<file path="src/rtl/uart_rx_fifo.sv">
// uart_rx_fifo: 16x-oversampled 8N1 UART receiver feeding a first-word-fall-through byte FIFO
module uart_rx_fifo #(
  parameter int FIFO_DEPTH = 8
) (
  input  logic        HCLK,
  input  logic        HRESETn,
  input  logic        en,
  input  logic [15:0] prescale,
  input  logic        rx,
  output logic [7:0]  rd_data,
  output logic        rd_valid,
  input  logic        rd_ready,
  output logic [4:0]  level,
  output logic        frame_err,
  output logic        overrun,
  input  logic        err_clr
);
  localparam int AW = $clog2(FIFO_DEPTH);
  localparam logic [4:0] FULL = 5'(FIFO_DEPTH);
  typedef enum logic [1:0] {IDLE, START, DATA, STOP} state_t;
  state_t state_q, state_d;
  logic rx_s1_q, rx_s2_q, rx_d_q;
  logic [15:0] cnt_q, cnt_d;
  logic [3:0] os_q, os_d;
  logic [2:0] bit_q, bit_d;
  logic [7:0] sh_q, sh_d;
  logic brk_q, brk_d;
  logic tick, fall, start, st_smp, bit_smp, stop_smp, push, ferr_set;
  logic [7:0] mem_q [FIFO_DEPTH];
  logic [AW-1:0] wp_q, rp_q;
  logic [4:0] level_q, level_d;
  logic frame_err_q, overrun_q;
  logic full, pop, wr, ovr_set;
  assign tick = cnt_q == prescale;
  assign fall = rx_d_q && !rx_s2_q;
  assign start = (state_q == IDLE) && (state_d == START);
  always_ff @(posedge HCLK or negedge HRESETn)
    if (!HRESETn) state_q <= IDLE;
    else state_q <= state_d;
  always_comb begin
    state_d = state_q;
    unique case (state_q)
      IDLE:  if (fall) state_d = START;
      START: if (st_smp) state_d = rx_s2_q ? IDLE : DATA;
      DATA:  if (bit_smp && bit_q == 3'd7) state_d = STOP;
      STOP:  if ((brk_q || stop_smp) && rx_s2_q) state_d = IDLE;
      default: state_d = IDLE;
    endcase
    if (!en) state_d = IDLE;
  end
  // A low stop bit parks the FSM in STOP (brk_q) until the line returns high
  always_comb begin
    st_smp   = en && state_q == START && tick && os_q == 4'd7;
    bit_smp  = en && state_q == DATA && tick && os_q == 4'd15;
    stop_smp = en && state_q == STOP && tick && os_q == 4'd15 && !brk_q;
    push     = stop_smp && rx_s2_q;
    ferr_set = stop_smp && !rx_s2_q;
  end
  always_comb begin
    cnt_d = (start || tick) ? 16'd0 : cnt_q + 16'd1;
    os_d  = (start || st_smp) ? 4'd0 : (tick && state_q != IDLE) ? os_q + 4'd1 : os_q;
    bit_d = start ? 3'd0 : bit_smp ? bit_q + 3'd1 : bit_q;
    sh_d  = bit_smp ? {rx_s2_q, sh_q[7:1]} : sh_q;
    brk_d = (state_d == STOP) && (brk_q || ferr_set);
  end
  always_ff @(posedge HCLK or negedge HRESETn)
    if (!HRESETn) begin
      rx_s1_q <= 1'b1;
      rx_s2_q <= 1'b1;
      rx_d_q  <= 1'b1;
      cnt_q   <= '0;
      os_q    <= '0;
      bit_q   <= '0;
      sh_q    <= '0;
      brk_q   <= 1'b0;
    end else begin
      rx_s1_q <= rx;
      rx_s2_q <= rx_s1_q;
      rx_d_q  <= rx_s2_q;
      cnt_q   <= cnt_d;
      os_q    <= os_d;
      bit_q   <= bit_d;
      sh_q    <= sh_d;
      brk_q   <= brk_d;
    end
  assign full    = level_q == FULL;
  assign pop     = rd_valid && rd_ready;
  assign wr      = push && (!full || pop);
  assign ovr_set = push && full && !pop;
  assign level_d = level_q + {4'd0, wr} - {4'd0, pop};
  always_ff @(posedge HCLK)
    if (wr) mem_q[wp_q] <= sh_q;
  // Pointers wrap naturally because the depth is a power of two
  always_ff @(posedge HCLK or negedge HRESETn)
    if (!HRESETn) begin
      wp_q        <= '0;
      rp_q        <= '0;
      level_q     <= '0;
      frame_err_q <= 1'b0;
      overrun_q   <= 1'b0;
    end else begin
      wp_q        <= wp_q + AW'(wr);
      rp_q        <= rp_q + AW'(pop);
      level_q     <= level_d;
      frame_err_q <= ferr_set || (frame_err_q && !err_clr);
      overrun_q   <= ovr_set || (overrun_q && !err_clr);
    end
  assign rd_valid  = level_q != 5'd0;
  assign rd_data   = rd_valid ? mem_q[rp_q] : 8'h00;
  assign level     = level_q;
  assign frame_err = frame_err_q;
  assign overrun   = overrun_q;
endmodule

</file>
<file path="config.mk">
export PLATFORM = asap7
export DESIGN_NAME = uart_rx_fifo
export DESIGN_NICKNAME = d
export VERILOG_FILES = /design/src/rtl/uart_rx_fifo.sv
export SDC_FILE = /design/constraint.sdc
export NUM_CORES = 1
export LEC_CHECK = 0
export BUFFER_PORTS_ARGS = -buffer_cell BUFx2_ASAP7_75t_R
export CORE_ASPECT_RATIO = 1.2
export CORE_MARGIN = 2.5
export CORE_UTILIZATION = 40
export CORNER = TC
export DETAILED_ROUTE_END_ITERATION = 10
export PLACE_DENSITY = 0.69
export SYNTH_ARGS = -nofsm -noshare
export SYNTH_HDL_FRONTEND = slang
export SYNTH_SLANG_ARGS = --single-unit
</file>
<file path="constraint.sdc">
# times in ps, capacitances in fF
create_clock -name HCLK -period 514 [get_ports HCLK]
set_input_delay 25.7 -clock HCLK [delete_from_list [all_inputs] [get_ports HCLK]]
set_output_delay 25.7 -clock HCLK [all_outputs]
set_load 10 [all_outputs]
</file>
==> run metrics, run 1 <==
status=finished clean; CP required=577 ps; die area=392.0 um2; crit path time final=469.5 ps; hold_ws=5.101 ps; largest net degree at the start of global routing=51; PD cells=9451 mW/mm2; cell-by-cell trace of the critical path=OR2x6 > OR4x2 > OR4x2 > OR3x1 > BUFx3 > AND2x2 > INVx1 > FAx1 > AO32x1 > XNOR2x2; #FFs+latches synth=114; Critical Path Max Stage Delay=73 ps; Mapped Cells=615; Leak=83.19 nW; Max Freq=2130 MHz; most common cell in the netlist=AND2x2; placed wire-length estimate=1271 um; Post-layout nets=731; Synth Flop Type=DFFHQNx1; Setup violations, final=0; setup_tns=0 ps; Tightest Pin Transition=235.4 ps; CTS root buf=BUFx4; Post-Syn Area=87.42 um2; gp weighted congestion=0.5285; IO Pins=38; Rel. slew slack=26.43%; Max Slew Vio Count=0; ANT nets after route=0; initial core utilization=40.81%; diode count=0; Final Cycle Share=91.34%; max-cap violations=0; DRT Wirelength=1746 um; chip height=21.19 um; H-tree depth reported by CTS=4; Synth cell types=38; clock latency on the worst-skew pair=83 ps; RSZ-0062 raised after global routing=no; sequential area share after synthesis=43.03%; post-synth top area share=21.68%; Synth Warn #=1; postcts setup bufs=0; CTS clock-pin slew for the worst setup and hold paths=14 ps; grt total ovfl=0; CTS buffer count=17; WL per Instance=2.084 um; CTS Buffer Depth=2; CP max-delay cell=DFFASRHQNx1; Crit Path Class=reg2reg; Core ar.=214.2 um2; via count=5692; maximum vdd drop=3716 uV; CP max FO=9; CTS tree=done; crit path capture type=flop; number of global-route vias before repair=5306; Final Total Pwr=950.9 uW; crit start category=flop; CP Data Arrival Time=532 ps; FP Rows=59; cell taking the most area after synthesis=DFFASRHQNx1; CTS Hold Bufs=12; IO buf count=37; post-CTS resize count=0; residual DRC count=0; Post-synth top cells=AND2x2, AOI21x1, DFFHQNx1, INVx1, NAND2x1; Mean Syn Cell Area=0.1421 um2; ranking of synthesized cells by area=DFFASRHQNx1, DFFHQNx1, AOI21x1, AND2x2, NAND2x1; First-pass DRT Iterations=3; share of layout cells above drive strength 1=37.22%; most frequent CP cell=OR4x2; first-pass GRT wire length=2724 um; dpl ws=51.68 ps; area grow syn2layout=15.09%; Die X=18.50 um; Fin. Hold Viols=0; Global Route Usage Sum=5.412%; Worst Hold Class=in2reg; Worst Skew=4.589 ps; clock sink count=114; PnR worst setup slack=44.49 ps; routed vias/inst=6.792; Post-synth ARST share=43.86%; number of DRC markers in iteration 0=134
[worst max-delay path: cells and delay by family (launching register included)]
family | cells | cell delay (ps)
AOI/OAI and AO/OA | 1 | 44
xor gates and xnor gates | 1 | 29
adders and majority gates | 1 | 34
buffers and inverters | 2 | 44
DFF | 1 | 73
and+or+nand+nor | 5 | 222
[layout by cell type, fill, tap and decap left out, types with 2 or more instances in the layout]
cell         synthesis  routed
OR4x2                3       3
XNOR2x1              2       2
INVx1               61      61
AND2x2              83      83
BUFx4f               0       2
NOR3x1               2       2
BUFx24               0       3
AOI21x1             71      71
OA21x2               5       5
AO21x1               3       3
OR3x1               28      28
BUFx10               0      18
OAI21x1              7       7
INVx3                0       5
AND5x2               9       9
AND4x1               6       6
OA211x2             34      34
OR5x2                8       8
XOR2x2               4       4
BUFx2               28      53
NAND2x1             51      51
TIEHIx1              1      50
OR5x1                2       2
AND3x1              30      30
XNOR2x2             23      23
OR4x1               11      11
OR2x2                9       9
DFFASRHQNx1         50      50
NOR2x1               8       8
DFFHQNx1            64      64
BUFx3                0       4
[final cells by class]
| type | count | area [um2] |
|---|---|---|
| clock buffer | 26 | 5.468 |
| clock inverter | 5 | 0.3645 |
| fill | 1016 | 113.6 |
| inverter | 61 | 2.668 |
| multi-input combinational | 409 | 44.80 |
| sequential | 114 | 37.62 |
| tap | 118 | 3.441 |
| tie | 50 | 2.187 |
| timing repair buffer | 55 | 4.068 |
[per-layer routing]
metal	GRT usage [%]	wire, um
M2	11.14	625
M3	11.37	908
M4	2.351	181
M5	1.363	30
M6	0	0
M7	0	0
[worst paths after layout]
kind	startpoint	end	slack (ps)	depth (start not counted)
max in group asynchronous	HRESETn	rx_d_q	388	3
min in group asynchronous	HRESETn	cnt_q[0]	15	3
setup reg to reg	os_q[1]	level[4]	44	10
hold / removal	en	brk_q	5	4
hold reg to reg	rx_s1_q	rx_s2_q	47	1
setup / recovery	os_q[1]	level[4]	44	10
[power by group]
group	switching, mW	internal [mW]
clock	0.112	0.224
sequential	0.0286	0.262
combinational	0.192	0.132
[logic make-up (layout without fill, tap and decap cells)]
| kind of cell | after synthesis | in the layout | synth area share [%] |
|---|---|---|---|
| AO/OA/AOI/OAI | 126 | 126 | 17.01 |
| XOR/XNOR | 29 | 29 | 5.354 |
| adder cells (fa/ha/maj) | 1 | 1 | 0.2335 |
| buffers and inverters | 91 | 147 | 5.670 |
| flip-flops | 114 | 114 | 43.03 |
| other | 1 | 50 | 0.05003 |
| AND/OR/NAND/NOR | 253 | 253 | 28.65 |
[stage by stage]
step / cell area (um2) / cells / utilization [%]
final: 100.6 / 838 / 46.97
after global routing: 100.6 / 838 / 46.97
after CTS: 100.5 / 836 / 46.91
after detailed placement: 93.76 / 793 / 43.78
after global placement: 93.76 / 793 / 43.78
after floorplan: 89.56 / 664 / -
[sequential cells by signal (all words and copies together), names as in the netlist]
name and cells:
level 5, rp_q 3, brk_q 1, overrun 1, cnt_q 16, wp_q 3
rx_s2_q 1, rx_d_q 1, mem_q 64, os_q 4, frame_err 1, sh_q 8
bit_q 3, rx_s1_q 1, state_q 2
No activity file was read; power rests on OpenSTA's default activity.
==> run 2, diff against run 1 <==
- CORE_ASPECT_RATIO: 1.2 -> 0.7
==> run 2 against run 1 <==
Compared with the run above: wire length increased by 1.1%; utilization is 0.40 points lower; sequential share of layout area up 0.37 points; largest cell class unchanged.
==> run metrics, run 2 (same netlist as run 1, synthesis figures left out) <==
status=finished clean; Critical Path Max Stage Delay=72 ps; residual DRC count=0; CTS root buf=BUFx4; max-cap violations=0; most frequent CP cell=OR4x2; Leak=82.63 nW; crit start category=flop; Tightest Pin Transition=160.0 ps; H-tree depth reported by CTS=4; Max Freq=2158 MHz; fillers=993; dpl cells=765; Global Route Usage Sum=5.568%; diode count=0; most common cell after layout, fill and taps aside=AND2x2; Post-layout nets=734; ANT nets after route=0; crit path capture type=flop; largest net degree at the start of global routing=50; Worst Skew=4.924 ps; RSZ-0062 raised after global routing=no; Largest register FFs=64; Setup violations, final=0; fin cells=814; clock latency on the worst-skew pair=83 ps; Die X=22.67 um; Final Util=46.58%; CTS buffer count=17; CTS clock-pin slew for the worst setup and hold paths=14 ps; Multi-input gate area=44.80 um2; area grow syn2layout=13.96%; Worst Hold Class=in2reg; IO buf count=37; First-pass DRT Iterations=4; hold_ws=4.395 ps; crit path time final=463.4 ps; DRT Wirelength=1766 um; Fin. Hold Viols=0; Final Cycle Share=90.15%; WL per Instance=2.170 um; die area=393.7 um2; Rel. slew slack=50.00%; routed vias/inst=7.176; CP Data Arrival Time=527 ps; share of layout cells above drive strength 1=37.57%; FF-to-FF path depth=10; most frequent cells in the layout=AND2x2, AOI21x1, DFFHQNx1, INVx1, BUFx2; Final Total Pwr=927.9 uW; number of DRC markers in iteration 0=125; cell-by-cell trace of the critical path=OR2x6 > OR4x2 > OR4x2 > OR3x1 > BUFx3 > AND2x2 > INVx1 > FAx1 > AO32x1 > XNOR2x2; hold depth=4; r2r setup slk=51 ps; postcts setup bufs=0; PD cells=9314 mW/mm2; R2R Path End=level[4]; placed wire-length estimate=1263 um; first-pass GRT wire length=2804 um; Bufs and invs on worst path=2; number of global-route vias before repair=5460; Critical Path Stages=10; maximum vdd drop=3533 uV; crit-path leading delay family=simple AND/OR/NAND/NOR gates; HP Start=en; Crit Path Class=reg2reg; setup_tns=0 ps; grt total ovfl=0; IO Pins=38; chip height=17.37 um; Max Slew Vio Count=0; via count=5841; CTS tree=done; clock sink count=114; CP max-delay cell=DFFASRHQNx1; Most flops, register=mem_q; CP max FO=9; CP required=578 ps; Core ar.=213.9 um2; register area=37.62 um2; gp weighted congestion=0.5599; largest registers=mem_q: 64 flops, cnt_q: 16 flops, sh_q: 8 flops; initial core utilization=40.87%; Endpoint, Worst Hold=brk_q; FP Rows=45; FF-to-FF Start=os_q[1]; CTS Buffer Depth=2
==> run 2: cell count changes in the layout (fill, tap and decap cells not counted), sizes merged <==
cell	delta
BUF	+4
==> run 2: power by group <==
| group | total, mW | internal [mW] | switching (mW) |
|---|---|---|---|
| Sequential | 0.296 | 0.262 | 0.0341 |
| Clock | 0.314 | 0.202 | 0.112 |
| Combinational | 0.318 | 0.132 | 0.186 |
| Total | 0.928 | 0.596 | 0.332 |
==> run 2: how the worst max path moves through the flow <==
stage	from	end	slack, ps
floorplan	os_q[1]	level[4]	64
global placement	os_q[1]	level[4]	63
detailed placement	os_q[1]	level[4]	57
CTS	os_q[1]	level[4]	51
global route	rp_q[1]	rd_data[6]	33
finish	os_q[1]	level[4]	51
==> run 2: layer usage <==
metal  vias up  wire, um  share of wire [%]  global-route usage (%)
M2        3266       743                 42                   13.29
M4          44       165                9.3                   2.303
M5           0        43                2.4                   1.502
M1        2229         -                  -                       -
M6           0         0                  0                       0
M3         302       813                 46                   10.09
M7           -         0                  0                       0
==> run 2: layout make-up <==
cell class,count,share of cell area [%]
Timing Repair Buffer,58,4.303
Tap cell,90,2.634
Clock buffer,27,5.064
Sequential cell,114,37.76
Inverter,61,2.678
Tie cell,50,2.195
Multi-Input combinational cell,409,44.97
Clock inverter,5,0.3951
==> run 2: repair_timing <==
action | 4_1_cts | 5_1_grt
resized for setup | 0 | 0
endpoints found under the hold margin | 35 | 0
hold buffers | 17 | 0
==> run 2: tightest hold or removal path, delay by kind of cell <==
family / cells / cell delay (ps)
AND/OR/NAND/NOR: 2 / 38
buffers and inverters: 2 / 36
==> run 2: metrics by stage <==
step | instance area [um2] | setup WS, ps
after global routing | 99.63 | 32.56
after CTS | 99.63 | 51.35
after floorplan | 89.56 | 63.84
after detailed placement | 92.95 | 56.73
after global placement | 92.95 | 62.63
final | 99.63 | 50.64
